--- config.mk ---
export PLATFORM = ihp-sg13g2
export DESIGN_NAME = adventure_status
export DESIGN_NICKNAME = d
export VERILOG_FILES = /design/src/rtl/adventure_status.sv
export SDC_FILE = /design/constraint.sdc
export NUM_CORES = 1
export LEC_CHECK = 0
export BUFFER_PORTS_ARGS = -buffer_cell sg13g2_buf_1
export CAP_MARGIN = 40
export CORE_MARGIN = 22
export CORE_UTILIZATION = 40
export DETAILED_ROUTE_END_ITERATION = 10
export SKIP_LAST_GASP = 1
export SYNTH_ARGS = -nofsm -noshare
export SYNTH_HDL_FRONTEND = slang
export SYNTH_SLANG_ARGS = --single-unit
--- constraint.sdc ---
create_clock -name CLK -period 1.6 [get_ports CLK]
set_clock_uncertainty 0.05 [all_clocks]
set_input_delay 0.16 -clock CLK [delete_from_list [all_inputs] [get_ports CLK]]
set_output_delay 0.16 -clock CLK [all_outputs]
set_load 0.01 [all_outputs]
--- src/rtl/adventure_status.sv ---
// adventure_status: tracks the player's room sequence from the room-navigation
// stage, counts accepted room changes, records sword pickup and resolves the
// game into WON or LOST when the dragon room (DD) is entered.
// Optional feature: define ADV_MOVE_LIMIT_EN to add the move-limit loss rule
// (the player loses when move_count reaches MOVE_LIMIT).
//
// state | meaning
// ------+----------------------------------------------------------
// PLAY  | game in progress; room changes counted, sword can be taken
// WON   | entered DD holding the sword; terminal until Reset
// LOST  | entered DD without the sword (or hit move limit); terminal
module adventure_status #(
  parameter int unsigned MOVE_LIMIT = 32
) (
  input  logic       CLK,
  input  logic       Reset,
  input  logic [2:0] rooms,
  output logic       sword,
  output logic       win,
  output logic       dead,
  output logic       game_over,
  output logic       room_changed,
  output logic [7:0] move_count
);

  localparam logic [2:0] ROOM_CC  = 3'b000;
  localparam logic [2:0] ROOM_SSS = 3'b100;
  localparam logic [2:0] ROOM_DD  = 3'b110;
  localparam logic [7:0] COUNT_MAX = 8'hFF;

  // MOVE_LIMIT outside 1..255 cannot be reached by an 8-bit saturating count
  if (MOVE_LIMIT < 1 || MOVE_LIMIT > 255) begin : g_bad_move_limit
    $error("adventure_status: MOVE_LIMIT must be in 1..255");
  end

  typedef enum logic [1:0] {
    PLAY = 2'd0,
    WON  = 2'd1,
    LOST = 2'd2
  } state_t;

  state_t     state_q, state_d;
  logic [2:0] prev_room_q, prev_room_d;
  logic       sword_q, sword_d;
  logic       room_changed_q, room_changed_d;
  logic [7:0] move_count_q, move_count_d;
  logic       win_q, win_d;
  logic       dead_q, dead_d;
  logic       game_over_q, game_over_d;
  logic       change;

  // Next-state and next-output computation; terminal states hold everything
  always_comb begin
    state_d        = state_q;
    prev_room_d    = prev_room_q;
    sword_d        = sword_q;
    room_changed_d = 1'b0;
    move_count_d   = move_count_q;
    change         = 1'b0;

    if (state_q == PLAY) begin
      change         = (rooms != prev_room_q);
      room_changed_d = change;
      prev_room_d    = rooms;
      if (change && (move_count_q != COUNT_MAX)) begin
        move_count_d = move_count_q + 8'd1;
      end
      if (rooms == ROOM_SSS) begin
        sword_d = 1'b1;
      end
      // Entering DD resolves the game on the sword already held; win wins ties
      if (rooms == ROOM_DD) begin
        state_d = sword_q ? WON : LOST;
      end
`ifdef ADV_MOVE_LIMIT_EN
      else if (change && (move_count_d == 8'(MOVE_LIMIT))) begin
        state_d = LOST;
      end
`endif
    end

    win_d       = (state_d == WON);
    dead_d      = (state_d == LOST);
    game_over_d = win_d | dead_d;
  end

  // State and output registers with synchronous reset
  always_ff @(posedge CLK) begin
    if (Reset) begin
      state_q        <= PLAY;
      prev_room_q    <= ROOM_CC;
      sword_q        <= 1'b0;
      room_changed_q <= 1'b0;
      move_count_q   <= 8'd0;
      win_q          <= 1'b0;
      dead_q         <= 1'b0;
      game_over_q    <= 1'b0;
    end else begin
      state_q        <= state_d;
      prev_room_q    <= prev_room_d;
      sword_q        <= sword_d;
      room_changed_q <= room_changed_d;
      move_count_q   <= move_count_d;
      win_q          <= win_d;
      dead_q         <= dead_d;
      game_over_q    <= game_over_d;
    end
  end

  assign sword        = sword_q;
  assign win          = win_q;
  assign dead         = dead_q;
  assign game_over    = game_over_q;
  assign room_changed = room_changed_q;
  assign move_count   = move_count_q;

endmodule

Yosys cells after proc, flatten, opt, wreduce, memory -nomap -nowiden:

Index checks and enable logic that the tools add are counted.
Widths: inputs -> output; s select.

* $add $sub $neg: 1
* equality and inequality tests: 6
* multiplexer cells: 3
* bitwise operators: 2
* reductions and logical operators: 5

Operator list (count)
* $add 8x1->8 const B: 1
* $ne 8x8->1 const B: 1
* $eq 3x3->1 const B: 2
* $mux 2: 3
* $reduce_and 2->1: 2
* $ne 3x3->1: 1
* $eq 2x1->1 const B: 1
* $eq 2x2->1 const B: 1
* $logic_not 2->1: 1
* $reduce_or 2->1: 1
* $logic_and 1x1->1: 1
* $not 1->1: 1
* $or 1x1->1: 1

* bits in registers: 18
* output and inout bits: 13
* word-level logic and storage cells: 25

Longest topological paths before layout:

Gate-level depths: netlist of run 1.

* depth after elaboration: 5
* depth in mapped cells: 5
* depth with buffers taken out: 4

Least setup slack after synthesis of run 1:

No wires, ideal clock.

* path kind: reg-to-reg
* start: register move_count_q[0] (netlist: move_count[0])
* end: register move_count_q[5] (netlist: move_count[5])
* library setup time: 0.122 ns
* arrival time: 0.878 ns
* data required time: 1.428 ns
* path slack: 0.550 ns
* cell stages (with the launch flop): 5
* clock period less this slack: 1.050 ns
* cells stage by stage: dfrbpq_1 > nand3_1 > or2_1 > nor4_2 > mux2_1

* cells in the longest elaborated chain, start to end: 3

RTL lines
* start: declaration: line 46 `logic [7:0] move_count_q, move_count_d;`
* start signal: assignment: line 103 `move_count_q <= move_count_d;`
* parallel branches: the longest is 3 deep, another holds $add 8x1->8

Several ways; the timed one is not identified.
A chain may end at the register's enable or synchronous reset.

Worst setup path in the final report of run 1:

Same ends and word-level chain as after synthesis.

==> reports/metrics.yaml, run 1 <==
number_of_cells_produced_by_synthesis: 95
die_x_um: 108
drv_fanout: 0
first_pass_iters: 3
crit_path_start_kind: "flip-flop"
wl_metal4_um: 20
fmax_mhz: 880
clock_latency_ns: 0.19
hold_buffers: 0
routed_via_density: 5.01
grt_antenna_before_repair: 0
cts_inserted_buffers: 5
grt-ovfl-total: 0
slowest_cell_delay_on_critical_path_ns: 0.24
ys_ff_latch: 18
hold_viol_final: 0
cts-resized-gates: 0
cts_setup_buffers: 0
first_iteration_detailed_routing_drc_count: 59
total_leakage_power_nw: 123
power.density_mw_per_mm2: 450
worstMarginPinSlew_ns: 0.235
die-area_mm2: 0.0117
cts_tree: "built"
io_buffers: 17
synth_area_leaders: "sg13g2_dfrbpq_1, sg13g2_mux2_1, sg13g2_nor2_1"
drv_slew: 0
cts.clk_slew.worst_paths_ns: 0.06
ys_seq_area_share_pct: 53.3
wirelength_um: 2510
min_path_type: "in -> reg"
synth_area_mm2: 0.00165
boundaryPins: 18
area_growth_pct: 18.7
insertedDiodeCount: 0
dpl-instance-area_mm2: 0.00191
worst_path_cell_with_the_longest_stage_delay: "sg13g2_dfrbpq_1"
syn_area_per_cell_um2: 17.4
post_route_antenna_net_violation_count: 0
path_max_fanout: 6
critical_path_arrival_ns: 1.16
min_period_ns: 1.14
rows: 16
metal3_length_um: 1130
n_fill_cell: 234
largest_net_degree_at_the_start_of_global_routing: 9
most_common_cell_after_layout_fill_and_taps_aside: "sg13g2_buf_1"
drive_gt1_share_pct: 6.57
core_region_area_mm2: 0.00386
average_wire_per_cell_in_the_routed_design_um: 18.3
multi_input_comb_area_um2: 711
synth_largest_type_area_fraction_pct: 53.3
synth.largest_area_cell: "sg13g2_dfrbpq_1"
required_ns: 1.63
drv.max_cap_violation_count: 0
endpoint_kind: "flip-flop"
clkSinkCount: 18
vias_in_the_first_global_route: 745
global_route_wire_length_before_repair_um: 4270
detailroute.via_count: 686
fp.dieH_um: 108
vdd_ir_drop_max_uv: 2370
status: "complete, no violations"
root_buffer_cell: "sg13g2_buf_2"
total_non_filler_cell_area_in_the_finished_layout_mm2: 0.00196
cts.htree.levels: 2
gp_routability_congestion: 0.506
largest_buffer_count_on_any_clock_path: 2
max_slew_margin_pct: 90.6
final_min_period_over_clock_period_pct: 71.0
final-setup-viol-count: 0
metal2_length_um: 1360
critPathKind: "reg -> reg"
place.detailed.hpwl_um: 1980
synth.lib_cells_used.distinct: 24
grt_setup_unrepaired: "no"
critical_path.cell_chain: "nand3_1 > or2_1 > nor4_2 > mux2_1"
gr-usage-all-layers_pct: 3.34
tap_cells: 0
sum_of_negative_setup_slack_ns: 0
initial_core_utilization_pct: 42.8
synth-warning-count: 1
nets: 142
final-seq-area_um2: 882
post-route-drc-count: 0
most_frequent_cells_in_the_layout: "sg13g2_buf_1, sg13g2_dfrbpq_1, sg13g2_tiehi"
## final timing paths
check	end	cells past startpoint	startpoint	slack (ns)
min reg2reg	prev_room_q[0]$_SDFFE_PP0P_	2	prev_room_q[0]$_SDFFE_PP0P_	0.27
max	move_count[5]$_SDFFE_PP0P_	4	move_count[0]$_SDFFE_PP0P_	0.46
max reg2reg	move_count[5]$_SDFFE_PP0P_	4	move_count[0]$_SDFFE_PP0P_	0.46
min	prev_room_q[0]$_SDFFE_PP0P_	3	rooms[0]	0.14
## cells by family (layout without fill, tap and decap cells)
family | count (synthesis) | count (layout) | share of synthesized area [%]
AO/OA/AOI/OAI | 10 | 10 | 6.04
buffers and inverters | 8 | 33 | 3.18
AND/OR/NAND/NOR | 49 | 49 | 27.8
flip-flops | 18 | 18 | 53.3
XOR/XNOR | 3 | 3 | 2.63
other | 1 | 18 | 0.439
multiplexers | 6 | 6 | 6.59
## power breakdown
group	internal [mW]	switching, mW
combinational	0.0336	0.0426
clock	0.0657	0.0937
sequential	0.635	0.0114
## cells in the mapped netlist
| cell | n |
|---|---|
| sg13g2_or4_1 | 2 |
| sg13g2_nor2_2 | 1 |
| sg13g2_xor2_1 | 3 |
| sg13g2_nor2b_1 | 6 |
| sg13g2_dfrbpq_1 | 18 |
| sg13g2_nor3_2 | 2 |
| sg13g2_buf_2 | 1 |
| sg13g2_or3_1 | 1 |
| sg13g2_buf_1 | 3 |
| sg13g2_nand4_1 | 1 |
| sg13g2_inv_1 | 4 |
| sg13g2_a221oi_1 | 1 |
| sg13g2_mux2_1 | 6 |
| sg13g2_nor4_2 | 1 |
| sg13g2_tiehi | 1 |
| sg13g2_a21o_1 | 1 |
| sg13g2_nand3b_1 | 1 |
| sg13g2_a21oi_1 | 8 |
| sg13g2_nor4_1 | 2 |
| sg13g2_nor2_1 | 11 |
| sg13g2_or2_1 | 2 |
| sg13g2_nand3_1 | 2 |
| sg13g2_nor3_1 | 7 |
| sg13g2_nand2_1 | 10 |
## stage by stage
| stage | utilization [%] | hold slack [ns] | setup WS (ns) | total power [mW] | cells |
|---|---|---|---|---|---|
| 3_3_place_gp | 49.3 | 0.252 | 0.422 | 0.732 | 130 |
| 4_1_cts | 50.8 | 0.130 | 0.446 | 0.893 | 137 |
| 3_5_place_dp | 49.3 | 0.259 | 0.409 | 0.733 | 130 |
| 6_report | 50.8 | 0.142 | 0.464 | 0.882 | 137 |
| 2_1_floorplan | - | 0.216 | 0.550 | 0.708 | 112 |
| 5_1_grt | 50.8 | 0.132 | 0.375 | 0.925 | 137 |
## flip-flops by register name (all words and copies together), names as in the netlist
| signal | flops |
|---|---|
| game_over | 1 |
| prev_room_q | 3 |
| move_count | 8 |
| room_changed | 1 |
| dead | 1 |
| win | 1 |
| sword | 1 |
| state_q | 2 |
## critical path, delay by kind of cell, from the launching register on
| family | cells | cell delay, ns |
|---|---|---|
| flops | 1 | 0.24 |
| mux | 1 | 0.18 |
| simple gates | 3 | 0.55 |
## cell type report
type                            count  area share [%]
Multi-Input combinational cell     68            36.3
Tie cell                           18            6.66
Clock buffer                        5            2.31
Inverter                            4            1.11
Timing Repair Buffer               22            8.14
Sequential cell                    18            45.0
Clock inverter                      2           0.555
## layer usage
layer / GRT usage, % / up-vias / part of all wire [%]
Metal4: 0 / 0 / 0.80
Metal2: 8.40 / 280 / 54
Metal5: 0 / - / 0
Metal1: - / 402 / -
Metal3: 5.33 / 4 / 45
No activity file was read; power rests on OpenSTA's default activity.
==> inputs of run 2 (changes only) <==
ABC_AREA = 1   (was default)
clock period = 1.15 ns   (was 1.6 ns; I/O delays follow)
==> reports/metrics.yaml, run 2 <==
status: "complete, no violations"  # unchanged
ys_seq_area_share_pct: 55.0  # was 53.3%
hold_buffers: 0  # unchanged
die-area_mm2: 0.0115  # was 0.0117 mm²
number_of_cells_produced_by_synthesis: 101  # was 95
reg2regPathDepth: 7  # was 4
grt-busiest-layer: "Metal2"  # unchanged
largest_register_ff_count: 8  # unchanged
fp.dieH_um: 107  # was 108 µm
use_metal2_pct: 9.93  # was 8.40%
synth-warning-count: 1  # unchanged
gp_routability_congestion: 0.474  # was 0.506
wirelength_um: 2830  # was 2510 µm
grt.metal3_usage_pct: 5.95  # was 5.33%
core_region_area_mm2: 0.00380  # was 0.00386 mm²
max_slew_margin_pct: 88.9  # was 90.6%
initial_core_utilization_pct: 42.1  # was 42.8%
worst_path_most_repeated_cell: "sg13g2_nand3_1"
required_ns: 1.17  # was 1.63 ns
synth_largest_type_area_fraction_pct: 55.0  # was 53.3%
cts.clk_slew.worst_paths_ns: 0.06  # about the same
global_route_wire_length_before_repair_um: 4630  # was 4270 µm
path_max_fanout: 6  # unchanged
hp-start: "rooms[1]"  # was rooms[0]
first_iteration_detailed_routing_drc_count: 55  # was 59
grt-ovfl-total: 0  # unchanged
final_worst_setup_slack_ns: 0.0771  # was 0.464 ns
critical_path.cell_chain: "nand3_1 > nor3_2 > nand4_1 > buf_2 > nand3_1 > nand2_1 > nor2_1"  # was nand3_1 > or2_1 > nor4_2 > mux2_1
ys.flop_type: "sg13g2_dfrbpq_1"  # unchanged
area_growth_pct: 25.4  # was 18.7%
drive_gt1_share_pct: 9.09  # was 6.57%
root_buffer_cell: "sg13g2_buf_2"  # unchanged
vias_in_the_first_global_route: 786  # was 745
drv_slew: 0  # unchanged
slowest_cell_delay_on_critical_path_ns: 0.20  # was 0.24 ns
crit_path_start_kind: "flip-flop"  # unchanged
worst_path_cell_with_the_longest_stage_delay: "sg13g2_dfrbpq_2"  # was sg13g2_dfrbpq_1
first_pass_iters: 4  # was 3
boundaryPins: 18  # unchanged
hold_viol_final: 0  # unchanged
post-route-drc-count: 0  # unchanged
worst_setup_path_startpoint: "move_count[0]$_SDFFE_PP0P_"  # unchanged
insertedDiodeCount: 0  # unchanged
die_x_um: 107  # was 108 µm
clock_latency_ns: 0.19  # about the same
place.detailed.hpwl_um: 2240  # was 1980 µm
global_route.usage.metal4_pct: 0  # unchanged
nets: 159  # was 142
synthMostInstantiatedCell: "sg13g2_dfrbpq_1"  # unchanged
worst_hold_path.endpoint: "prev_room_q[1]$_SDFFE_PP0P_"  # was prev_room_q[0]$_SDFFE_PP0P_
final_min_period_over_clock_period_pct: 93.3  # was 71.0%
cts.htree.levels: 2  # unchanged
reg2reg_to: "move_count[0]$_SDFFE_PP0P_"  # was move_count[5]$_SDFFE_PP0P_
power.density_mw_per_mm2: 629  # was 450 mW/mm²
clkSinkCount: 18  # unchanged
total_leakage_power_nw: 116  # was 123 nW
grt_setup_unrepaired: "yes"  # was no
fmax_mhz: 932  # was 880 MHz
synth_area_leaders: "sg13g2_dfrbpq_1, sg13g2_nand3_1, sg13g2_a21oi_1"  # was sg13g2_dfrbpq_1, sg13g2_mux2_1, sg13g2_nor2_1
average_wire_per_cell_in_the_routed_design_um: 18.4  # was 18.3 µm
largest_buffer_count_on_any_clock_path: 2  # unchanged
detailroute.via_count: 765  # was 686
worstMarginPinSlew_ns: 0.277  # was 0.235 ns
critPathKind: "reg -> reg"  # unchanged
ys_ff_latch: 18  # unchanged
synth.lib_cells_used.distinct: 18  # was 24
reg2reg_setup_slack_ns: 0.08  # was 0.46 ns
io_buffers: 17  # unchanged
min_path_type: "in -> reg"  # unchanged
cts_inserted_buffers: 5  # unchanged
grt_antenna_before_repair: 0  # unchanged
drv_fanout: 0  # unchanged
routed_via_density: 4.97  # was 5.01
min_period_ns: 1.07  # was 1.14 ns
tap_cells: 0  # unchanged
critical_path_arrival_ns: 1.09  # was 1.16 ns
regToRegStartpoint: "move_count[0]$_SDFFE_PP0P_"  # unchanged
endpoint_kind: "flip-flop"  # unchanged
vdd_ir_drop_max_uv: 2780  # was 2370 µV
total_power_mw: 1.26  # was 0.882 mW
gr-usage-all-layers_pct: 3.84  # was 3.34%
holdPathStages: 3  # unchanged
ys_top_cells_by_count: "sg13g2_dfrbpq_1, sg13g2_nand3_1, sg13g2_a21oi_1, sg13g2_inv_1, sg13g2_nor2_1"  # was sg13g2_dfrbpq_1, sg13g2_nor2_1, sg13g2_nand2_1
largest_net_degree_at_the_start_of_global_routing: 9  # unchanged
place_worst_setup_slack_ns: 0.0740  # was 0.409 ns
rows: 16  # unchanged
syn_area_per_cell_um2: 15.9  # was 17.4 µm²
final-setup-viol-count: 0  # unchanged
synth.largest_area_cell: "sg13g2_dfrbpq_1"  # unchanged
cts_tree: "built"  # unchanged
most_common_cell_after_layout_fill_and_taps_aside: "sg13g2_buf_1"  # unchanged
most_frequent_cells_in_the_layout: "sg13g2_buf_1, sg13g2_tiehi, sg13g2_dfrbpq_1"  # was sg13g2_buf_1, sg13g2_dfrbpq_1, sg13g2_tiehi
post_route_antenna_net_violation_count: 0  # unchanged
synth_area_mm2: 0.00160  # was 0.00165 mm²
drv.max_cap_violation_count: 0  # unchanged
final_util_pct: 52.8  # was 50.8%
-- run 2: report_power, final --
part / internal, mW / switching, mW
clock network: 0.0916 / 0.137
registers: 0.885 / 0.0101
logic: 0.0528 / 0.0873
total: 1.03 / 0.234
-- run 2: layout make-up --
class	instances	area, µm²
repair buffers	30	221
clock buffers	5	45.4
fillers	231	1790
tie cells	18	131
clock inverters	2	10.9
inverters	13	72.6
multi-input cells	68	644
flip-flops and latches	18	884
-- run 2: what timing repair did --
action / CTS / global route
setup buffers: 0 / 3
endpoints found under the setup margin: 0 / 9
gates resized for setup: 0 / 6
-- run 2: worst max-delay path, delay by kind of cell (launching register included) --
kind | cells | cell delay (ns)
AND/OR/NAND/NOR | 6 | 0.58
flip-flops | 1 | 0.20
buffers and inverters | 1 | 0.13
-- run 2: kinds of logic after synthesis --
logic type      Yosys count  share of synthesized area [%]
simple gates             44                           23.2
flops                    18                           55.0
compound gates           16                           9.06
buf+inv                  14                           4.98
xor+xnor                  8                           7.25
other cells               1                          0.453
-- run 2: worst max path at each step --
stage | end | slack (ns) | cells past startpoint
final | move_count[0]$_SDFFE_PP0P_ | 0.08 | 7
after global routing | move_count[1]$_SDFFE_PP0P_ | -0.01 | 7
after CTS | move_count[0]$_SDFFE_PP0P_ | 0.06 | 7
after detailed placement | move_count[1]$_SDFFE_PP0P_ | 0.07 | 7
after global placement | game_over$_SDFF_PP0_ | 0.11 | 9
after floorplan | move_count[0]$_SDFFE_PP0P_ | 0.05 | 6
-- run 2: through the flow --
stage | TNS [ns] | hold slack [ns] | instance area [µm²] | cells
floorplan | 0 | 0.118 | 1730 | 118
global placement | 0 | 0.240 | 1910 | 144
detailed placement | 0 | 0.243 | 1910 | 144
CTS | 0 | 0.0845 | 1970 | 151
global route | -0.0262 | 0.0914 | 2010 | 154
finish | 0 | 0.0916 | 2010 | 154
-- run 2: metal layers --
layer / wire [µm] / vias up
Metal1: - / 428
Metal5: 0 / -
Metal2: 1510 / 325
Metal4: 60 / 0
Metal3: 1270 / 12
==> inputs of run 3 (changes only) <==
ABC_AREA = default   (was 1)
==> reports/metrics.yaml, run 3 (synthesis results as in run 1) <==
cts_tree: "built"  # unchanged
clkSinkCount: 18  # unchanged
critical_path.cell_chain: "xor2_1 > nor3_2 > buf_1 > nor3_1 > mux2_1"  # was nand3_1 > nor3_2 > nand4_1 > buf_2 > nand3_1 > nand2_1 > nor2_1
grt-ovfl-total: 0  # unchanged
rows: 16  # unchanged
final_min_period_over_clock_period_pct: 93.4  # was 93.3%
path_depth: 5  # was 7
initial_core_utilization_pct: 42.8  # was 42.1%
post-route-drc-count: 0  # unchanged
largest_register_ff_count: 8  # unchanged
final_worst_setup_slack_ns: 0.0759  # was 0.0771 ns
largest_buffer_count_on_any_clock_path: 2  # unchanged
boundaryPins: 18  # unchanged
final-setup-viol-count: 0  # unchanged
cts.htree.levels: 2  # unchanged
most_frequent_cells_in_the_layout: "sg13g2_buf_1, sg13g2_dfrbpq_1, sg13g2_tiehi"  # was sg13g2_buf_1, sg13g2_tiehi, sg13g2_dfrbpq_1
total_non_filler_cell_area_in_the_finished_layout_mm2: 0.00198  # was 0.00201 mm²
place.detailed.hpwl_um: 2130  # was 2240 µm
fmax_mhz: 931  # was 932 MHz
place_worst_setup_slack_ns: 0.0762  # was 0.0740 ns
power.density_mw_per_mm2: 622  # was 629 mW/mm²
drv_fanout: 0  # unchanged
nets: 145  # was 159
routed_via_density: 5.22  # was 4.97
min_period_ns: 1.07  # about the same
global_route.usage.metal4_pct: 0  # unchanged
average_wire_per_cell_in_the_routed_design_um: 19.2  # was 18.4 µm
max_slew_margin_pct: 89.2  # was 88.9%
grt_antenna_before_repair: 0  # unchanged
first_pass_iters: 4  # unchanged
slowest_cell_delay_on_critical_path_ns: 0.26  # was 0.20 ns
drv.max_cap_violation_count: 0  # unchanged
hold_viol_final: 0  # unchanged
drive_gt1_share_pct: 6.43  # was 9.09%
gr-usage-all-layers_pct: 3.57  # was 3.84%
cts_inserted_buffers: 5  # unchanged
vias_in_the_first_global_route: 784  # was 786
reg2reg_setup_slack_ns: 0.08  # about the same
grt-busiest-layer: "Metal2"  # unchanged
drv_slew: 0  # unchanged
cts-resized-gates: 0  # unchanged
root_buffer_cell: "sg13g2_buf_2"  # unchanged
gp_routability_congestion: 0.506  # was 0.474
crit_buf_inv: 1  # unchanged
required_ns: 1.18  # was 1.17 ns
wirelength_um: 2680  # was 2830 µm
fp.dieH_um: 108  # was 107 µm
grt.metal3_usage_pct: 5.90  # was 5.95%
crit_path_start_kind: "flip-flop"  # unchanged
most_common_cell_after_layout_fill_and_taps_aside: "sg13g2_buf_1"  # unchanged
insertedDiodeCount: 0  # unchanged
post_route_antenna_net_violation_count: 0  # unchanged
largest_net_degree_at_the_start_of_global_routing: 9  # unchanged
global_route_wire_length_before_repair_um: 4550  # was 4630 µm
worstMarginPinSlew_ns: 0.271  # was 0.277 ns
vdd_ir_drop_max_uv: 3070  # was 2780 µV
detailroute.via_count: 731  # was 765
critical_path_arrival_ns: 1.10  # was 1.09 ns
path_max_fanout: 8  # was 6
holdPathStages: 3  # unchanged
timing.critical_path.max_delay_family: "simple AND/OR/NAND/NOR gates"  # unchanged
tap_cells: 0  # unchanged
clock_latency_ns: 0.19  # about the same
area_growth_pct: 20.0  # was 25.4%
reg2regPathDepth: 5  # was 7
core_region_area_mm2: 0.00386  # was 0.00380 mm²
critPathKind: "reg -> reg"  # unchanged
io_buffers: 17  # unchanged
die_x_um: 108  # was 107 µm
cts.clk_slew.worst_paths_ns: 0.06  # about the same
status: "complete, no violations"  # unchanged
die-area_mm2: 0.0117  # was 0.0115 mm²
use_metal2_pct: 8.72  # was 9.93%
total_leakage_power_nw: 119  # was 116 nW
hold_buffers: 0  # unchanged
min_path_type: "in -> reg"  # unchanged
worst_path_cell_with_the_longest_stage_delay: "sg13g2_nor3_2"  # was sg13g2_dfrbpq_2
dpl-instance-area_mm2: 0.00192  # was 0.00191 mm²
first_iteration_detailed_routing_drc_count: 33  # was 55
endpoint_kind: "flip-flop"  # unchanged
==> run 3: cell types whose count changed in the layout (fill, tap and decap cells not counted), sizes merged, moves of 3 or more <==
cell,before,now
xnor2,7,0
nor2b,1,6
buf,35,30
nor3,2,9
o21ai,4,0
mux2,0,6
inv,15,6
nor4,0,3
nand3,16,2
a21oi,12,8
==> run 3: per-layer routing <==
layer	vias to the layer above	wire length [µm]
Metal5	-	0
Metal4	0	64
Metal3	10	1210
Metal2	309	1410
Metal1	412	-
==> run 3: through the flow <==
step                power (mW)  hold slack [ns]  utilization, %  instances  TNS (ns)
global placement          1.02            0.254            49.7        132         0
detailed placement        1.02            0.253            49.7        132         0
global route              1.29           0.0693            51.4        140   -0.0245
CTS                       1.25           0.0757            51.2        139         0
floorplan                0.985            0.171               -        112         0
finish                    1.23           0.0813            51.4        140         0
==> run 3: tightest hold or removal path: stages <==
cell and delay [ns]:
sg13g2_buf_1 0.08, sg13g2_nand2_1 0.04, sg13g2_a21oi_1 0.05
==> run 3: where the power goes <==
part | total (mW) | internal [mW] | switching (mW)
Combinational | 0.108 | 0.0474 | 0.0609
Clock | 0.226 | 0.0915 | 0.135
Sequential | 0.900 | 0.883 | 0.0169
Total | 1.23 | 1.02 | 0.212
==> run 3: final cells by class <==
cell class	count	area, µm²
Sequential cell	18	882
Timing Repair Buffer	25	181
Clock buffer	5	45.4
Fill cell	244	1880
Clock inverter	2	10.9
Multi-Input combinational cell	68	711
Tie cell	18	131
Inverter	4	21.8
==> run 3: timing repair <==
action / in CTS / in global routing
setup endpoints to repair: 0 / 3
setup buffers: 0 / 1
hold endpoints to repair: 0 / 0
==> run 3: worst paths after layout <==
check	start	to
max	prev_room_q[0]$_SDFFE_PP0P_	move_count[0]$_SDFFE_PP0P_
min reg2reg	prev_room_q[0]$_SDFFE_PP0P_	prev_room_q[0]$_SDFFE_PP0P_
max reg2reg	prev_room_q[0]$_SDFFE_PP0P_	move_count[0]$_SDFFE_PP0P_
min	rooms[0]	prev_room_q[0]$_SDFFE_PP0P_
